`src/rtl/branch_ctrl_if.sv`:
```
// Request, comparator-control and result signals between EX and the shared branch comparator.
// The slave view belongs to branch_ctrl; the master view belongs to whoever drives the requests.
interface branch_ctrl_if #(
    parameter int XLEN = 32
);
    logic            i_br_valid;
    logic            o_br_ready;
    logic [2:0]      i_br_funct3;
    logic [XLEN-1:0] i_br_pc;
    logic [XLEN-1:0] i_br_imm;
    logic            i_slt_valid;
    logic            o_slt_ready;
    logic            i_slt_unsigned;
    logic            i_slt_use_imm;
    logic            o_cmp_src_sel;
    logic            o_cmp_br_un;
    logic            o_cmp_slti_sel;
    logic            i_cmp_less;
    logic            i_cmp_equal;
    logic            o_redirect_valid;
    logic [XLEN-1:0] o_redirect_pc;
    logic            o_misalign;
    logic            o_flush;
    logic            o_br_resolved;
    logic            o_br_taken;
    logic            o_illegal;
    logic            o_slt_done;
    logic            o_slt_result;

    modport slave (
        input  i_br_valid, i_br_funct3, i_br_pc, i_br_imm,
        input  i_slt_valid, i_slt_unsigned, i_slt_use_imm,
        input  i_cmp_less, i_cmp_equal,
        output o_br_ready, o_slt_ready,
        output o_cmp_src_sel, o_cmp_br_un, o_cmp_slti_sel,
        output o_redirect_valid, o_redirect_pc, o_misalign, o_flush,
        output o_br_resolved, o_br_taken, o_illegal,
        output o_slt_done, o_slt_result
    );

    modport master (
        output i_br_valid, i_br_funct3, i_br_pc, i_br_imm,
        output i_slt_valid, i_slt_unsigned, i_slt_use_imm,
        output i_cmp_less, i_cmp_equal,
        input  o_br_ready, o_slt_ready,
        input  o_cmp_src_sel, o_cmp_br_un, o_cmp_slti_sel,
        input  o_redirect_valid, o_redirect_pc, o_misalign, o_flush,
        input  o_br_resolved, o_br_taken, o_illegal,
        input  o_slt_done, o_slt_result
    );
endinterface

```
`src/rtl/branch_ctrl.sv`:
```
// Arbitrates the shared comparator between branches and SLT ops, resolves branches,
// and issues the PC redirect plus the IF/ID flush window.
//
//   state    | meaning
//   IDLE     | accepting requests, branch has priority over SLT
//   REDIRECT | taken branch: redirect pulse, flush high
//   FLUSH    | flush held while the down-counter runs to 0
module branch_ctrl #(
    parameter int XLEN         = 32,
    parameter int FLUSH_CYCLES = 2
) (
    input  logic          i_clk,
    input  logic          i_rst_n,
    branch_ctrl_if.slave  bus
);
    localparam int CW   = (FLUSH_CYCLES > 2) ? $clog2(FLUSH_CYCLES) : 1;
    localparam int LOAD = (FLUSH_CYCLES >= 2) ? FLUSH_CYCLES - 2 : 0;

    typedef enum logic [1:0] {
        IDLE     = 2'd0,
        REDIRECT = 2'd1,
        FLUSH    = 2'd2
    } state_t;

    state_t          state_q, state_d;
    logic [CW-1:0]   cnt_q, cnt_d;
    logic            redirect_valid_q, redirect_valid_d;
    logic [XLEN-1:0] redirect_pc_q, redirect_pc_d;
    logic            misalign_q, misalign_d;
    logic            br_resolved_q, br_resolved_d;
    logic            br_taken_q, br_taken_d;
    logic            illegal_q, illegal_d;
    logic            slt_done_q, slt_done_d;
    logic            slt_result_q, slt_result_d;

    logic            idle;
    logic            br_grant;
    logic            slt_grant;
    logic            cond_true;
    logic            take;
    logic [XLEN-1:0] target;

    always_comb begin
        state_d          = state_q;
        cnt_d            = cnt_q;
        redirect_pc_d    = redirect_pc_q;
        slt_result_d     = slt_result_q;
        cond_true        = 1'b0;

        idle      = (state_q == IDLE);
        br_grant  = idle & bus.i_br_valid;
        slt_grant = idle & bus.i_slt_valid & ~bus.i_br_valid;
        target    = bus.i_br_pc + bus.i_br_imm;

        unique case (bus.i_br_funct3)
            3'b000:         cond_true = bus.i_cmp_equal;
            3'b001:         cond_true = ~bus.i_cmp_equal;
            3'b100, 3'b110: cond_true = bus.i_cmp_less;
            3'b101, 3'b111: cond_true = ~bus.i_cmp_less;
            default:        cond_true = 1'b0;
        endcase
        take = br_grant & cond_true;

        redirect_valid_d = take;
        misalign_d       = take & (target[1:0] != 2'b00);
        br_resolved_d    = br_grant;
        br_taken_d       = take;
        illegal_d        = br_grant & (bus.i_br_funct3[2:1] == 2'b01);
        slt_done_d       = slt_grant;
        if (take) begin
            redirect_pc_d = target;
        end
        if (slt_grant) begin
            slt_result_d = bus.i_cmp_less;
        end

        unique case (state_q)
            IDLE: begin
                if (take) begin
                    state_d = REDIRECT;
                end
            end
            REDIRECT: begin
                if (FLUSH_CYCLES == 1) begin
                    state_d = IDLE;
                end else begin
                    state_d = FLUSH;
                    cnt_d   = CW'(LOAD);
                end
            end
            FLUSH: begin
                if (cnt_q == '0) begin
                    state_d = IDLE;
                end else begin
                    cnt_d = cnt_q - CW'(1);
                end
            end
            default: state_d = IDLE;
        endcase
    end

    always_ff @(posedge i_clk) begin
        if (!i_rst_n) begin
            state_q          <= IDLE;
            cnt_q            <= '0;
            redirect_valid_q <= 1'b0;
            redirect_pc_q    <= '0;
            misalign_q       <= 1'b0;
            br_resolved_q    <= 1'b0;
            br_taken_q       <= 1'b0;
            illegal_q        <= 1'b0;
            slt_done_q       <= 1'b0;
            slt_result_q     <= 1'b0;
        end else begin
            state_q          <= state_d;
            cnt_q            <= cnt_d;
            redirect_valid_q <= redirect_valid_d;
            redirect_pc_q    <= redirect_pc_d;
            misalign_q       <= misalign_d;
            br_resolved_q    <= br_resolved_d;
            br_taken_q       <= br_taken_d;
            illegal_q        <= illegal_d;
            slt_done_q       <= slt_done_d;
            slt_result_q     <= slt_result_d;
        end
    end

    // Comparator controls follow the grant in the same cycle.
    assign bus.o_br_ready       = idle;
    assign bus.o_slt_ready      = idle & ~bus.i_br_valid;
    assign bus.o_cmp_src_sel    = slt_grant;
    assign bus.o_cmp_br_un      = (br_grant & bus.i_br_funct3[1]) | (slt_grant & bus.i_slt_unsigned);
    assign bus.o_cmp_slti_sel   = slt_grant & bus.i_slt_use_imm;
    assign bus.o_flush          = ~idle;
    assign bus.o_redirect_valid = redirect_valid_q;
    assign bus.o_redirect_pc    = redirect_pc_q;
    assign bus.o_misalign       = misalign_q;
    assign bus.o_br_resolved    = br_resolved_q;
    assign bus.o_br_taken       = br_taken_q;
    assign bus.o_illegal        = illegal_q;
    assign bus.o_slt_done       = slt_done_q;
    assign bus.o_slt_result     = slt_result_q;
endmodule
```
`src/flat_wrapper.sv`:
```
// flat-port wrapper written by rule: the top's interface ports become plain ports
module branch_ctrl_flat 
#(
    parameter int XLEN         = 32,
    parameter int FLUSH_CYCLES = 2
)
  (i_clk, i_rst_n, bus_i_br_valid, bus_i_br_funct3, bus_i_br_pc, bus_i_br_imm, bus_i_slt_valid, bus_i_slt_unsigned, bus_i_slt_use_imm, bus_i_cmp_less, bus_i_cmp_equal, bus_o_br_ready, bus_o_slt_ready, bus_o_cmp_src_sel, bus_o_cmp_br_un, bus_o_cmp_slti_sel, bus_o_redirect_valid, bus_o_redirect_pc, bus_o_misalign, bus_o_flush, bus_o_br_resolved, bus_o_br_taken, bus_o_illegal, bus_o_slt_done, bus_o_slt_result);
  branch_ctrl_if #(.XLEN(XLEN)) bus_i ();
  input  logic i_clk;
  input  logic i_rst_n;
  input wire logic [$bits(bus_i.i_br_valid)-1:0] bus_i_br_valid;
  input wire logic [$bits(bus_i.i_br_funct3)-1:0] bus_i_br_funct3;
  input wire logic [$bits(bus_i.i_br_pc)-1:0] bus_i_br_pc;
  input wire logic [$bits(bus_i.i_br_imm)-1:0] bus_i_br_imm;
  input wire logic [$bits(bus_i.i_slt_valid)-1:0] bus_i_slt_valid;
  input wire logic [$bits(bus_i.i_slt_unsigned)-1:0] bus_i_slt_unsigned;
  input wire logic [$bits(bus_i.i_slt_use_imm)-1:0] bus_i_slt_use_imm;
  input wire logic [$bits(bus_i.i_cmp_less)-1:0] bus_i_cmp_less;
  input wire logic [$bits(bus_i.i_cmp_equal)-1:0] bus_i_cmp_equal;
  output wire logic [$bits(bus_i.o_br_ready)-1:0] bus_o_br_ready;
  output wire logic [$bits(bus_i.o_slt_ready)-1:0] bus_o_slt_ready;
  output wire logic [$bits(bus_i.o_cmp_src_sel)-1:0] bus_o_cmp_src_sel;
  output wire logic [$bits(bus_i.o_cmp_br_un)-1:0] bus_o_cmp_br_un;
  output wire logic [$bits(bus_i.o_cmp_slti_sel)-1:0] bus_o_cmp_slti_sel;
  output wire logic [$bits(bus_i.o_redirect_valid)-1:0] bus_o_redirect_valid;
  output wire logic [$bits(bus_i.o_redirect_pc)-1:0] bus_o_redirect_pc;
  output wire logic [$bits(bus_i.o_misalign)-1:0] bus_o_misalign;
  output wire logic [$bits(bus_i.o_flush)-1:0] bus_o_flush;
  output wire logic [$bits(bus_i.o_br_resolved)-1:0] bus_o_br_resolved;
  output wire logic [$bits(bus_i.o_br_taken)-1:0] bus_o_br_taken;
  output wire logic [$bits(bus_i.o_illegal)-1:0] bus_o_illegal;
  output wire logic [$bits(bus_i.o_slt_done)-1:0] bus_o_slt_done;
  output wire logic [$bits(bus_i.o_slt_result)-1:0] bus_o_slt_result;
  assign bus_i.i_br_valid = bus_i_br_valid;
  assign bus_i.i_br_funct3 = bus_i_br_funct3;
  assign bus_i.i_br_pc = bus_i_br_pc;
  assign bus_i.i_br_imm = bus_i_br_imm;
  assign bus_i.i_slt_valid = bus_i_slt_valid;
  assign bus_i.i_slt_unsigned = bus_i_slt_unsigned;
  assign bus_i.i_slt_use_imm = bus_i_slt_use_imm;
  assign bus_i.i_cmp_less = bus_i_cmp_less;
  assign bus_i.i_cmp_equal = bus_i_cmp_equal;
  assign bus_o_br_ready = bus_i.o_br_ready;
  assign bus_o_slt_ready = bus_i.o_slt_ready;
  assign bus_o_cmp_src_sel = bus_i.o_cmp_src_sel;
  assign bus_o_cmp_br_un = bus_i.o_cmp_br_un;
  assign bus_o_cmp_slti_sel = bus_i.o_cmp_slti_sel;
  assign bus_o_redirect_valid = bus_i.o_redirect_valid;
  assign bus_o_redirect_pc = bus_i.o_redirect_pc;
  assign bus_o_misalign = bus_i.o_misalign;
  assign bus_o_flush = bus_i.o_flush;
  assign bus_o_br_resolved = bus_i.o_br_resolved;
  assign bus_o_br_taken = bus_i.o_br_taken;
  assign bus_o_illegal = bus_i.o_illegal;
  assign bus_o_slt_done = bus_i.o_slt_done;
  assign bus_o_slt_result = bus_i.o_slt_result;
  branch_ctrl #(.XLEN(XLEN), .FLUSH_CYCLES(FLUSH_CYCLES)) u_core (.i_clk(i_clk), .i_rst_n(i_rst_n), .bus(bus_i));
endmodule
```
`config.mk`:
```
export PLATFORM = ihp-sg13g2
export DESIGN_NAME = branch_ctrl_flat
export DESIGN_NICKNAME = d
export VERILOG_FILES = /design/src/rtl/branch_ctrl_if.sv /design/src/rtl/branch_ctrl.sv /design/src/flat_wrapper.sv
export SDC_FILE = /design/constraint.sdc
export NUM_CORES = 1
export LEC_CHECK = 0
export ABC_AREA = 0
export BUFFER_PORTS_ARGS = -buffer_cell sg13g2_buf_2
export CAP_MARGIN = 20
export CELL_PAD_IN_SITES_DETAIL_PLACEMENT = 0
export CELL_PAD_IN_SITES_GLOBAL_PLACEMENT = 2
export CORE_AREA = 35 35 161 189
export DETAILED_ROUTE_END_ITERATION = 10
export DIE_AREA = 0 0 196 224
export GPL_TIMING_DRIVEN = 0
export PLACE_DENSITY_LB_ADDON = 0.1
export SYNTH_ARGS = -nofsm -noshare
export SYNTH_HDL_FRONTEND = slang
export SYNTH_SLANG_ARGS = --single-unit
```
`constraint.sdc`:
```
create_clock -name i_clk -period 2.75 [get_ports i_clk]
set_input_delay 0.55 -clock i_clk [delete_from_list [all_inputs] [get_ports i_clk]]
set_output_delay 0.55 -clock i_clk [all_outputs]
set_load 0.05 [all_outputs]
```
After elaboration in Yosys (flattened, before gate mapping)
Cells that the tools add are included.
- add/sub/neg operators: 2
- eq/ne operators: 10
- muxes and demuxes: 6
- bitwise logic cells: 15
- reductions and logical operators: 7
- operators with widths (kind ; number):
    32-bit adder ; 1
    3-bit == test (second input constant) ; 4
    1-bit AND ; 10
    2-bit case mux with 3 select lines ; 1
    2-bit by 1-bit == test with 1-bit output (second input constant) ; 2
    2-bit 2-to-1 mux ; 2
    1-bit NOT ; 4
    1-bit case mux with 4 select lines ; 1
    2-bit nonzero test ; 2
    2-bit OR reduction ; 2
    3-bit by 1-bit == test with 1-bit output (second input constant) ; 1
    3-bit zero test ; 1
    2-bit == test (second input constant) ; 1
    2-bit zero test ; 1
    2-bit by 1-bit != test with 1-bit output (second input constant) ; 1
    2-bit != test (second input constant) ; 1
    1-bit case mux with 2 select lines ; 1
    2-bit AND reduction ; 1
    1-bit 2-to-1 mux ; 1
    1-bit OR ; 1
    1-bit subtractor (second input constant) ; 1
- register bits after elaboration: 41
- input bits: 75
- output and inout port bits: 45
- logic and storage cells: 49

Logic depth before layout (Yosys ltp)
Gate-level depths: netlist of run 1.
- depth in word-level cells: 6
- gate-level depth with buffers: 12
- mapped depth without buffers: 11

Worst setup path before layout of run 1
OpenSTA, ideal clock, no wires.
- path type: flip-flop to output port
- from: reg u_core.state_q[0]
- to: out bus_o_cmp_slti_sel
- data arrival time: 2066 ps
- data required time: 2200 ps
- path slack: 134 ps
- cell stages (with the launch flop): 7
- buffers on the path: 1
- path through: dfrbpq_1 -> nor2_1 -> inv_1 -> nor2_1 -> and2_1 -> buf_1 -> and2_1
- cells in the longest elaborated chain, start to end: 4
- RTL lines (what ; line ; source):
    from (decl) ; branch_ctrl.sv:25 ; state_t state_q, state_d;
    from (signal assigned) ; branch_ctrl.sv:115 ; state_q <= state_d;
    2-bit zero test ; branch_ctrl.sv:50 ; idle = (state_q == IDLE);
    net bus_o_br_ready ; flat_wrapper.sv:20 ; output wire logic [$bits(bus_i.o_br_ready)-1:0] bus_o_br_ready;
    1-bit AND (2 in a row) ; branch_ctrl.sv:52 ; slt_grant = idle & bus.i_slt_valid & ~bus.i_br_valid;
    net bus_o_cmp_src_sel ; flat_wrapper.sv:22 ; output wire logic [$bits(bus_i.o_cmp_src_sel)-1:0] bus_o_cmp_src_sel;
    1-bit AND ; branch_ctrl.sv:133 ; assign bus.o_cmp_slti_sel = slt_grant & bus.i_slt_use_imm;
    to (decl) ; flat_wrapper.sv:24 ; output wire logic [$bits(bus_i.o_cmp_slti_sel)-1:0] bus_o_cmp_slti_sel;
The timed path passes the listed nets, and every way through them passes these cells.

Worst setup path after layout of run 1
- from: in bus_i_br_pc[0]
- to: reg u_core.redirect_pc_q[25] (netlist: u_core.bus.o_redirect_pc[25])
- cells in the longest elaborated chain, start to end: 1
- RTL lines (what ; line ; source):
    from (decl) ; flat_wrapper.sv:13 ; input wire logic [$bits(bus_i.i_br_pc)-1:0] bus_i_br_pc;
    32-bit adder ; branch_ctrl.sv:53 ; target = bus.i_br_pc + bus.i_br_imm;
    to (signal assigned) ; branch_ctrl.sv:118 ; redirect_pc_q <= redirect_pc_d;
    to (decl) ; branch_ctrl.sv:28 ; logic [XLEN-1:0] redirect_pc_q, redirect_pc_d;
No other way between the ends.
A chain may end at the register's enable or synchronous reset.

==> results.txt, run 1 <==
The total half-perimeter wirelength after legalization and detailed placement came out at 14300 um. The number of antenna violations at the first check in global routing came out at 0. TritonCTS built the clock tree. The quantity of I/O buffers inserted on ports is 112. The share of synthesized area in the top cell type comes to 0.339. Once placement finished, the instance area stood at 7150 um^2. Across the run, the number of max-cap violations was 0. The total power per unit cell area came out at 227 nW/um^2. The later pin in the worst-skew pair is clocked with a latency of 0.18 ns. The maximum fanout along the worst path is 6. The cell at the root of the clock tree is buf_8. The max-fanout violation count is 0. The flop and latch count out of synthesis came out at 40. The number of buffers created by CTS is 9. The arrival time reported for the critical path endpoint is 2.48 ns. The number of ports placed on the die boundary came out at 120. The fraction of final layout cells with drive strength greater than 1 is 0.220.

Setup violations remaining at the end of the flow were counted as 0. The die span in x came out at 196 um. Dividing the final minimum period by the clock period gives 0.881. The H-tree depth is 3. The total placed cells including tap cells is 587. The number of cells produced by synthesis is 426. The total number of nets in the final design is 673.

The transition at the pin with the smallest max-transition slack is 0.337 ns. The final instance area came out at 7370 um^2. The minimum clock period after layout came out at 2.42 ns. Counting along the longest clock path gives a buffer depth of 2.

The sequential area share after synthesis came out at 0.339. For this run, the number of Yosys warnings is 1. The worst slew slack as a fraction of its limit came out at 0.866. The initial core utilization came out at 0.304. Once detail routing completed, the nets flagged for antenna violations numbered 0. In this run the worst hold path is classified as flop to flop. The setup TNS came out at 0 ns. Relative to the synthesized area, the layout overhead comes to 27.4%.

The flow ran to the end, and the final reports show no timing, DRC or antenna violations. The synthesized cell area is 5780 um^2. The worst hold slack is 0.262 ns.

By startpoint and endpoint, the worst setup path is classified as primary input to flop. The final-report max-slew violation count is 0. The first detailed-routing pass ran for 4 iterations. Summed over all nets, wire length on Metal3 after detailed routing comes to 6830 um. Data on the critical path is required at its endpoint by 2.80 ns.

The final hold violation count is 0. The wire length of the first global-routing pass came out at 23800 um. The count of instances resized after the clock tree is built came out at 0. The leakage dissipation is 750 nW. Summed over all layers, the routed wires come to 16400 um.

The distinct cell type count after synthesis is 29. STA classifies the critical path startpoint as a primary input. After clock tree synthesis, the flow added hold-fix buffers numbering 0. Entering global routing, the biggest net connects 9 pins. The routed layout has 3130 vias.

The number of clock sinks came out at 40. Averaged over all synthesized cells, the footprint is 13.6 um^2. In this run the core area contains 40 standard-cell rows.

Between clock sinks in the finished design, the worst skew comes to 0.00360 ns. The number of global-route vias before repair came to 3346. The via count normalized by instance count is 5.25. The post-layout utilization of the core came out at 0.387. The DRC violation count after routing came out at 0. The number of antenna repair diodes is 0. For this run the aggregate overflow at the end of global routing stands at 0. Setup repair after global routing left no endpoint under its margin. The aggregate global-route resource usage came out at 0.0493. The wire length on Metal2 is 9530 um. Across the VDD grid, the largest voltage drop is 2210 uV. Of all cell types, the one taking the most synthesized area is dfrbpq_1.

The floorplan step set the die height to 224 um. The number of design-rule violations left by the first detailed-router iteration is 106. By area the synthesized netlist is led by dfrbpq_1 (34%), a21oi_1 (8.5%), xnor2_1 (8.3%). The kind of end point of the critical path is a flop. The number of setup buffers added after CTS came out at 0. The inserted tap cell count is 0.

The total of fill cells in the finished design is 1304. Excluding fillers, the count of instances in the completed layout stands at 596. Clock-pin slew was measured on the worst setup and hold paths at 0.03 ns. The area of the placeable core is 19000 um^2.

The total die area came out at 43900 um^2. The wire length per cell after detailed routing came out at 27.6 um. The routability congestion estimate came out at 0.544. The routed wire length on Metal4 is 61 um. The highest clock rate is 413 MHz.
-- synth_stat cells --
master and number:
nand4_1 5, and2_1 12, xnor2_1 33, dfrbpq_1 40, a21o_1 10, a21oi_1 54
nand3b_1 4, a21oi_2 3, xor2_1 23, and3_1 7, or3_1 6, nor2b_1 5
nor3_1 11, o21ai_1 24, nand3_1 21, buf_4 3, nor4_1 2, a221oi_1 8
or2_1 3, nor2_1 50, tiehi 1, nand2_1 45, nand2b_1 2, mux2_1 5
a22oi_1 9, buf_1 15, buf_8 3, or2_2 1, inv_1 21
-- metal layers --
layer	vias up	GRT usage	share of wire
Metal5	-	0	0
Metal4	0	0	0.0037
Metal3	17	0.0753	0.42
Metal2	1323	0.127	0.58
Metal1	1790	-	-
-- sequential cells by signal, summed over array words and instances, names as in the netlist --
signal,cells
u_core.bus.o_br_resolved,1
u_core.bus.o_redirect_valid,1
u_core.bus.o_redirect_pc,32
u_core.bus.o_slt_result,1
u_core.bus.o_slt_done,1
u_core.state_q,2
u_core.bus.o_illegal,1
u_core.bus.o_misalign,1
-- per-stage QoR --
| stage | setup slack (ns) | power, mW |
|---|---|---|
| global route | 0.157 | 1.76 |
| finish | 0.327 | 1.67 |
| global placement | 0.122 | 1.28 |
| floorplan | 0.134 | 1.14 |
| detailed placement | 0.114 | 1.29 |
| CTS | 0.299 | 1.70 |
-- path summary, 6_finish.rpt --
check / start / to / slack (ns) / cells after the start
worst max-delay path: bus_i_br_pc[0] / u_core.bus.o_redirect_pc[25] / 0.33 / 12
worst min register to register: u_core.state_q[1] / u_core.state_q[1] / 0.26 / 1
worst max register to register: u_core.state_q[1] / u_core.bus.o_redirect_pc[4] / 1.21 / 9
worst min-delay path: u_core.state_q[1] / u_core.state_q[1] / 0.26 / 1
-- placed cells by master (no fill, tap or decap), types with 21 or more instances in the layout --
master / n
o21ai_1: 24
inv_1: 21
buf_2: 112
nor2_1: 50
a21oi_1: 54
tiehi: 40
buf_1: 25
nand3_1: 21
xnor2_1: 33
nand2_1: 45
xor2_1: 23
dfrbpq_1: 40
-- where the power goes --
group          switching (mW)  total [mW]  internal, mW
clock                   0.158       0.399         0.240
sequential             0.0109       0.851         0.840
combinational           0.263       0.424         0.160
-- critical path: stages --
cell	delay, ns
buf_2	0.08
a21o_1	0.13
a21oi_2	0.13
a221oi_1	0.18
o21ai_1	0.33
a21o_1	0.20
nand4_1	0.19
a21oi_2	0.13
a21oi_1	0.12
o21ai_1	0.17
mux2_1	0.20
a21oi_1	0.07
-- cell type report --
class | count | area (um^2) | share of cell area
multi-input cells | 343 | 3480 | 0.472
flip-flops and latches | 40 | 1960 | 0.266
repair buffers | 122 | 1090 | 0.148
tie cells | 40 | 290 | 0.0394
plain buffers | 21 | 223 | 0.0303
clock buffers | 9 | 212 | 0.0288
inverters | 21 | 114 | 0.0155
-- cell families (layout without fill, tap and decap cells) --
logic type      count (synthesis)  in the layout  share of synthesized area
compound gates                108            108                      0.189
buf+inv                        42            173                     0.0584
other cells                     1             40                    0.00126
mux                             5              5                     0.0157
flops                          40             40                      0.339
simple gates                  174            174                      0.256
xor+xnor                       56             56                      0.141
(Power assumes the default switching activity.)
==> inputs of run 2 (changes only) <==
Settings changed: ABC_AREA 0 to 1, CORE_AREA 35 35 161 189 to 35 35 164 193, DIE_AREA 0 0 196 224 to 0 0 199 228.
Clock period 2.75 ns to 2.1 ns, I/O delays scaled along.
==> results.txt, run 2 <==
The number of global-route vias before repair came out at 3576. The via count normalized by instance count came out at 4.76. The TritonCTS clock tree is done. The final instance area came out at 7730 um^2. The count of maximum capacitance violations came out at 0. The final layout contains routed wiring with a total length of 15900 um. The portion of the clock cycle consumed by the worst path in the final layout is 1.15. The number of placed instances, taps included, is 583. The remaining antenna violation count after routing came out at 0.

The run finished, with violations left. The clock latency of the later-clocked register in the worst-skew pair is 0.17 ns. The wire length of the first global-routing pass is 24200 um. The total power per unit cell area came out at 294 nW/um^2. The final worst setup slack is -0.318 ns. Across the placement rows, the number of tap cells is 0.

For this configuration, the core starts out at a cell density of 0.265. The transition at the pin with the smallest max-transition slack is 0.317 ns. The area used by sequential logic in the layout came out at 1960 um^2. The number of cells produced by synthesis came out at 416. The wire length per cell after detailed routing came out at 23.7 um.

The total number of nets in the final design is 750. The kind of critical path is primary input to flop. The sequential area share after synthesis is 0.371. The xor/xnor cell area share of the yosys netlist is 0.0852. The minimum clock period after layout came out at 2.42 ns. By instance count, the cell type seen most on the critical path is nand2_2. The number of clock sinks came out at 40. The total via count after detailed routing is 3203. In this run the standard cell core region covers 19900 um^2. On the worst path, the slowest cell contributes a delay of 0.12 ns. The worst clock skew is 0.00102 ns. The maximum number of pins on one net before global-route repair came out at 9. The final-report max-slew violation count came out at 0.

The DRC violation count after routing is 0. The average footprint of a synthesized cell came out at 12.7 um^2. Data arrives at the worst endpoint at 2.47 ns. The setup TNS came out at -1.50 ns. The worst slew slack as a fraction of its limit is 0.874. In this run, CTS created clock tree buffers numbering 9.

The number of ports placed on the die boundary came out at 120. The layout overhead on the synthesized area came out at 46.3%. The share of cell area taken by muxes after synthesis came out at 0. The quantity of I/O buffers inserted on ports is 118. The synthesized cell area came out at 5280 um^2.

Once detailed placement completed, the half-perimeter wirelength came to 12900 um. Before antenna repair, the detailed router went through 4 iterations. Of the post-synthesis cell area, the dominant cell type holds 0.371.

The final reports fail on negative setup slack. The maximum fanout along the worst path is 2. The final standard cell count with taps included and fillers excluded came out at 673.

The number of buffers and inverters on the critical path is 3. The area after detailed placement came out at 6710 um^2. The total area of multi-input combinational cells is 3000 um^2.

The leakage dissipation came out at 789 nW. The overflow left after global routing came out at 0. The final hold violation count is 0. The register with the most flip-flops in the layout has 32 of them. The floorplan has 41 rows. The worst-case IR drop observed on VDD is 3160 uV. After synthesis, the largest family of logic cells by area is simple AND/OR/NAND/NOR gates.

STA classifies the critical path endpoint as a flop. The worst hold path belongs to the class flop to flop. The library cell used most frequently in the layout, excluding fill and tap cells, is buf_2. Sorting the synthesized cells by how often they occur yields nand2_1 (95), inv_1 (44), dfrbpq_1 (40).

The aggregate global-route resource usage is 0.0490. Setup violations remaining at the end of the flow were counted as 10. The clock-pin slew reported for the worst setup and hold paths after clock tree synthesis came out at 0.03 ns. The number of antenna repair diodes came out at 0. The number of warnings issued by yosys came out at 1.

After synthesis, the cell types taking the most area are dfrbpq_1 (37%), nand2_1 (13%), nand2_2 (6.8%). The biggest area contributor in the post-synthesis netlist is dfrbpq_1. In this run the number of cells on the critical path is 35. The buffer levels on the longest clock path came out at 2. Along the worst hold path, the cell count comes to 1. The compound-gate portion of the synthesized area came out at 0.138. The root buffer cell chosen for the clock tree is buf_8. The simple-gate share of the synthesized area is 0.338. The fraction of final layout cells with drive strength greater than 1 is 0.285. The distinct cell type count after synthesis is 27. The pre-CTS setup slack is -0.611 ns. The flop and latch count out of synthesis came out at 40. In the layout the commonest cells are buf_2 (116), buf_1 (96), nand2_1 (88). The total of fill cells in the finished design came out at 1391. The data required time of the critical path is 2.16 ns. The die is 228 um tall. The worst setup path is launched from a primary input. For this run, the top clock speed supported by timing is 414 MHz. The H-tree depth is 3.

Routability-driven placement finished with a final weighted congestion of 0.540. The cell family contributing the most delay on the critical path is simple AND/OR/NAND/NOR gates. The highest-delay cell along the critical path is nand3_1. The most used flip-flop cell after synthesis is dfrbpq_1. The max-fanout violation count is 0.

The cell with the most instances after synthesis is nand2_1. The number of antenna violations at the first check in global routing is 0. The die span in x came out at 199 um. The total die area is 45400 um^2.

The number of design-rule violations left by the first detailed-router iteration is 76. The length in cells of the worst reg-to-reg path is 10. Setup repair after global routing could not meet its margin everywhere.
-- run 2: changes by cell type in the layout (fill, tap and decap cells not counted), moves of 8 or more --
cell and delta:
a21o_1 -9, a21oi_1 -22, a22oi_1 +11, and2_1 -12
buf_1 +71, inv_1 +19, nand2_1 +43, nand2_2 +40
nand3_1 -11, nor2_1 -13, nor3_1 -8, or2_1 +11
xnor2_1 -22
-- run 2: cells by family after synthesis --
family / Yosys count
compound gates: 75
xor+xnor: 31
buf+inv: 56
flops: 40
other cells: 1
simple gates: 213
-- run 2: worst paths after layout --
check / from / to / slack (ns)
worst max-delay path: bus_i_br_pc[0] / u_core.bus.o_redirect_pc[30] / -0.32
worst min register to register: u_core.state_q[1] / u_core.state_q[1] / 0.25
worst max register to register: u_core.state_q[0] / u_core.bus.o_redirect_pc[20] / 0.31
worst min-delay path: u_core.state_q[1] / u_core.state_q[1] / 0.25
-- run 2: repair_timing --
action | CTS | global route
setup buffers | 138 | 21
pin swaps | 6 | 12
resized for setup | 8 | 23
hold buffers | 0 | 0
endpoints found under the setup margin | 8 | 22
-- run 2: per-layer routing --
layer	GRT usage	up-vias	part of all wire	wire [um]
Metal1	-	1822	-	-
Metal2	0.122	1367	0.54	8650
Metal3	0.0769	14	0.45	7120
Metal4	0.00136	0	0.0094	149
Metal5	0	-	0	0
-- run 2: power breakdown --
group          switching, mW  internal (mW)
registers             0.0172           1.11
logic                  0.368          0.255
clock network          0.207          0.314
-- run 2: cell type report --
type                    instances  area share
multi-input cells             319       0.389
plain buffers                  11      0.0134
tie cells                      40      0.0376
clock buffers                   9      0.0275
flip-flops and latches         40       0.254
inverters                      45      0.0347
repair buffers                209       0.245
-- run 2: per-stage QoR --
stage | hold slack [ns] | util | power [mW]
floorplan | 0.236 | - | 1.50
global placement | 0.246 | 0.333 | 1.68
detailed placement | 0.248 | 0.337 | 1.69
CTS | 0.258 | 0.397 | 2.32
global route | 0.276 | 0.388 | 2.41
finish | 0.253 | 0.388 | 2.28
==> inputs of run 3 (changes only) <==
Settings changed: TNS_END_PERCENT from default to 50.
==> results.txt, run 3 (same netlist as run 2, synthesis figures left out) <==
The flow ran to the end, but the final reports show violations. The final reports fail on negative setup slack. Setup repair after global routing could not meet its margin everywhere. Relative to the synthesized area, the layout overhead comes to 47.0%. The final total power came out at 2.28 mW. 120 I/O pins were placed.

The startpoint of the tightest hold check path is u_core.state_q[1]. The number of antenna violations at the first check in global routing was 0. The buffer levels on the longest clock path is 2. The final standard cell count with taps included and fillers excluded came out at 671. The congestion estimate from routability-driven global placement came to 0.540. The area of the placeable core is 19900 um^2. The number of design-rule violations left by the first detailed-router iteration is 101.

The die is 228 um tall. The total half-perimeter wirelength after legalization and detailed placement is 12900 um. In the post-route analysis, the smallest setup slack over all paths is -0.347 ns. In the final layout, the share of cells above drive strength 1 is 0.304. Following the worst setup path forward leads to its endpoint at u_core.bus.o_redirect_pc[5]. Clock tree synthesis found a total of 40 sinks. The total placed cells including tap cells came out at 583. The quantity of I/O buffers inserted on ports came out at 118. The count of maximum capacitance violations came out at 0. The worst IR drop on VDD is 3170 uV.

The worst setup path is launched from a primary input. The number of global-route vias before repair came out at 3583. The internal reg-to-reg setup slack is 0.30 ns. STA classifies the critical path endpoint as a flop. Across all layers, the routed design uses 3227 vias.

The highest clock rate came out at 409 MHz. The highest-delay cell along the critical path is nand3_1. The final hold violation count is 0.

In this run the tightest slew margin relative to its limit is 0.874. The total power per unit cell area is 294 nW/um^2. The later pin in the worst-skew pair is clocked with a latency of 0.17 ns.

The commonest non-fill, non-tap cell in the layout is buf_2. The number of antenna repair diodes is 0. The launching element of the worst setup path is bus_i_br_pc[0]. The routed design could run at a clock period as short as 2.45 ns. The path class of the tightest hold or removal check is flop to flop. The H-tree depth is 3. The clock arrives with 0.00109 ns of skew. The cell row count is 41. The maximum number of pins on one net before global-route repair is 9. The aggregate global-route resource usage came out at 0.0490. The peak per-stage delay on the critical path is 0.11 ns.

The total overflow left after global routing is 0. The inserted tap cell count came out at 0. Of the available clock period, the critical path in the final layout requires 1.17. The layout has 1394 filler cells. The total of hold buffers inserted after clock tree synthesis is 0.

After clock tree synthesis, the clock-pin slew on the worst setup and hold paths is 0.03 ns. The critical path is of the primary input to flop type. CTS placed an instance of buf_8 at the clock tree root.

The initial utilization of the core area, before any placement, comes to 0.265. After detailed routing, the number of vias per cell comes to 4.81. The number of detailed-routing iterations run before antenna repair came out at 4. The transition at the pin with the smallest max-transition slack came out at 0.315 ns. The startpoint identified for the worst register-to-register timing path is u_core.state_q[0]. The wire length after detailed routing is 16000 um. The max-fanout violation count is 0. The wire length of the first global-routing pass is 24200 um. The remaining antenna violation count after routing came out at 0.

In this run the horizontal extent of the chip is 199 um. After detailed routing, the average wire length per cell comes to 23.8 um. The final-report max-slew violation count came out at 0.

For the worst setup path, the data required time is 2.15 ns. The arrival time reported for the critical path endpoint came out at 2.50 ns. The floorplan step defined a die boundary enclosing 45400 um^2. Leaving out fill and tap cells, the most frequent cells in the layout are buf_2 (126), nand2_1 (88), buf_1 (82). The most numerous cell on the critical path is buf_1. The worst register-to-register path ends at u_core.bus.o_redirect_pc[15].

The TritonCTS clock tree is done. The DRC violation count after routing came out at 0. At the end of the flow, the number of nets in the layout was 748. In this run the worst path has a maximum fanout of 2. The length in cells of the worst reg-to-reg path came out at 10.

The number of flip-flops in the largest register came out at 32. The number of buffers created by CTS came out at 9. Summed over all cells, the static leakage comes to 787 nW. The post-layout utilization of the core came out at 0.389.

The final-report setup violation count came out at 9.
-- run 3: cell types whose count changed in the layout (fill, tap and decap cells not counted) --
| cell | before | now |
|---|---|---|
| buf_1 | 96 | 82 |
| buf_2 | 116 | 126 |
| buf_8 | 13 | 15 |
-- run 3: final cells by class --
type | count | area [um^2] | share of cell area
Inverter | 45 | 269 | 0.0346
Tie cell | 40 | 290 | 0.0374
Clock buffer | 9 | 212 | 0.0273
Sequential cell | 40 | 1960 | 0.252
Multi-Input combinational cell | 319 | 3000 | 0.387
Timing Repair Buffer | 207 | 1930 | 0.248
Buffer | 11 | 103 | 0.0133
-- run 3: report_power, final --
group	switching [mW]	total [mW]	internal, mW
clock	0.207	0.522	0.314
combinational	0.369	0.632	0.263
sequential	0.0172	1.13	1.11
total	0.593	2.28	1.69
-- run 3: critical path: cells and delay by family --
kind            cells  cell delay, ns
compound gates      2            0.12
buf+inv            24            1.54
simple gates        6            0.39
-- run 3: how the worst min path moves through the flow --
stage | endpoint | slack [ns] | cells past startpoint
finish | u_core.state_q[1] | 0.25 | 1
global route | u_core.state_q[1] | 0.28 | 1
CTS | u_core.state_q[1] | 0.26 | 1
detailed placement | u_core.state_q[1] | 0.25 | 1
global placement | u_core.state_q[1] | 0.25 | 1
floorplan | u_core.state_q[1] | 0.24 | 1
-- run 3: through the flow --
stage | worst slack, ns | area, um^2 | hold slack [ns] | TNS (ns)
2_1_floorplan | -0.191 | 5570 | 0.236 | -0.555
3_3_place_gp | -0.590 | 6640 | 0.246 | -3.77
3_5_place_dp | -0.611 | 6710 | 0.248 | -3.85
4_1_cts | -0.338 | 7950 | 0.258 | -4.19
5_1_grt | -0.525 | 7760 | 0.276 | -3.72
6_report | -0.347 | 7760 | 0.255 | -1.76
-- run 3: what timing repair did --
item | 4_1_cts | 5_1_grt
pin swaps | 6 | 12
gates resized for setup | 8 | 35
setup buffers | 133 | 18
cloned | 0 | 0
endpoints found under the setup margin | 8 | 22
-- run 3: routing by layer --
layer | track usage | wire length, um
Metal2 | 0.123 | 8630
Metal3 | 0.0769 | 7120
Metal4 | 0.00136 | 227
Metal5 | 0 | 2
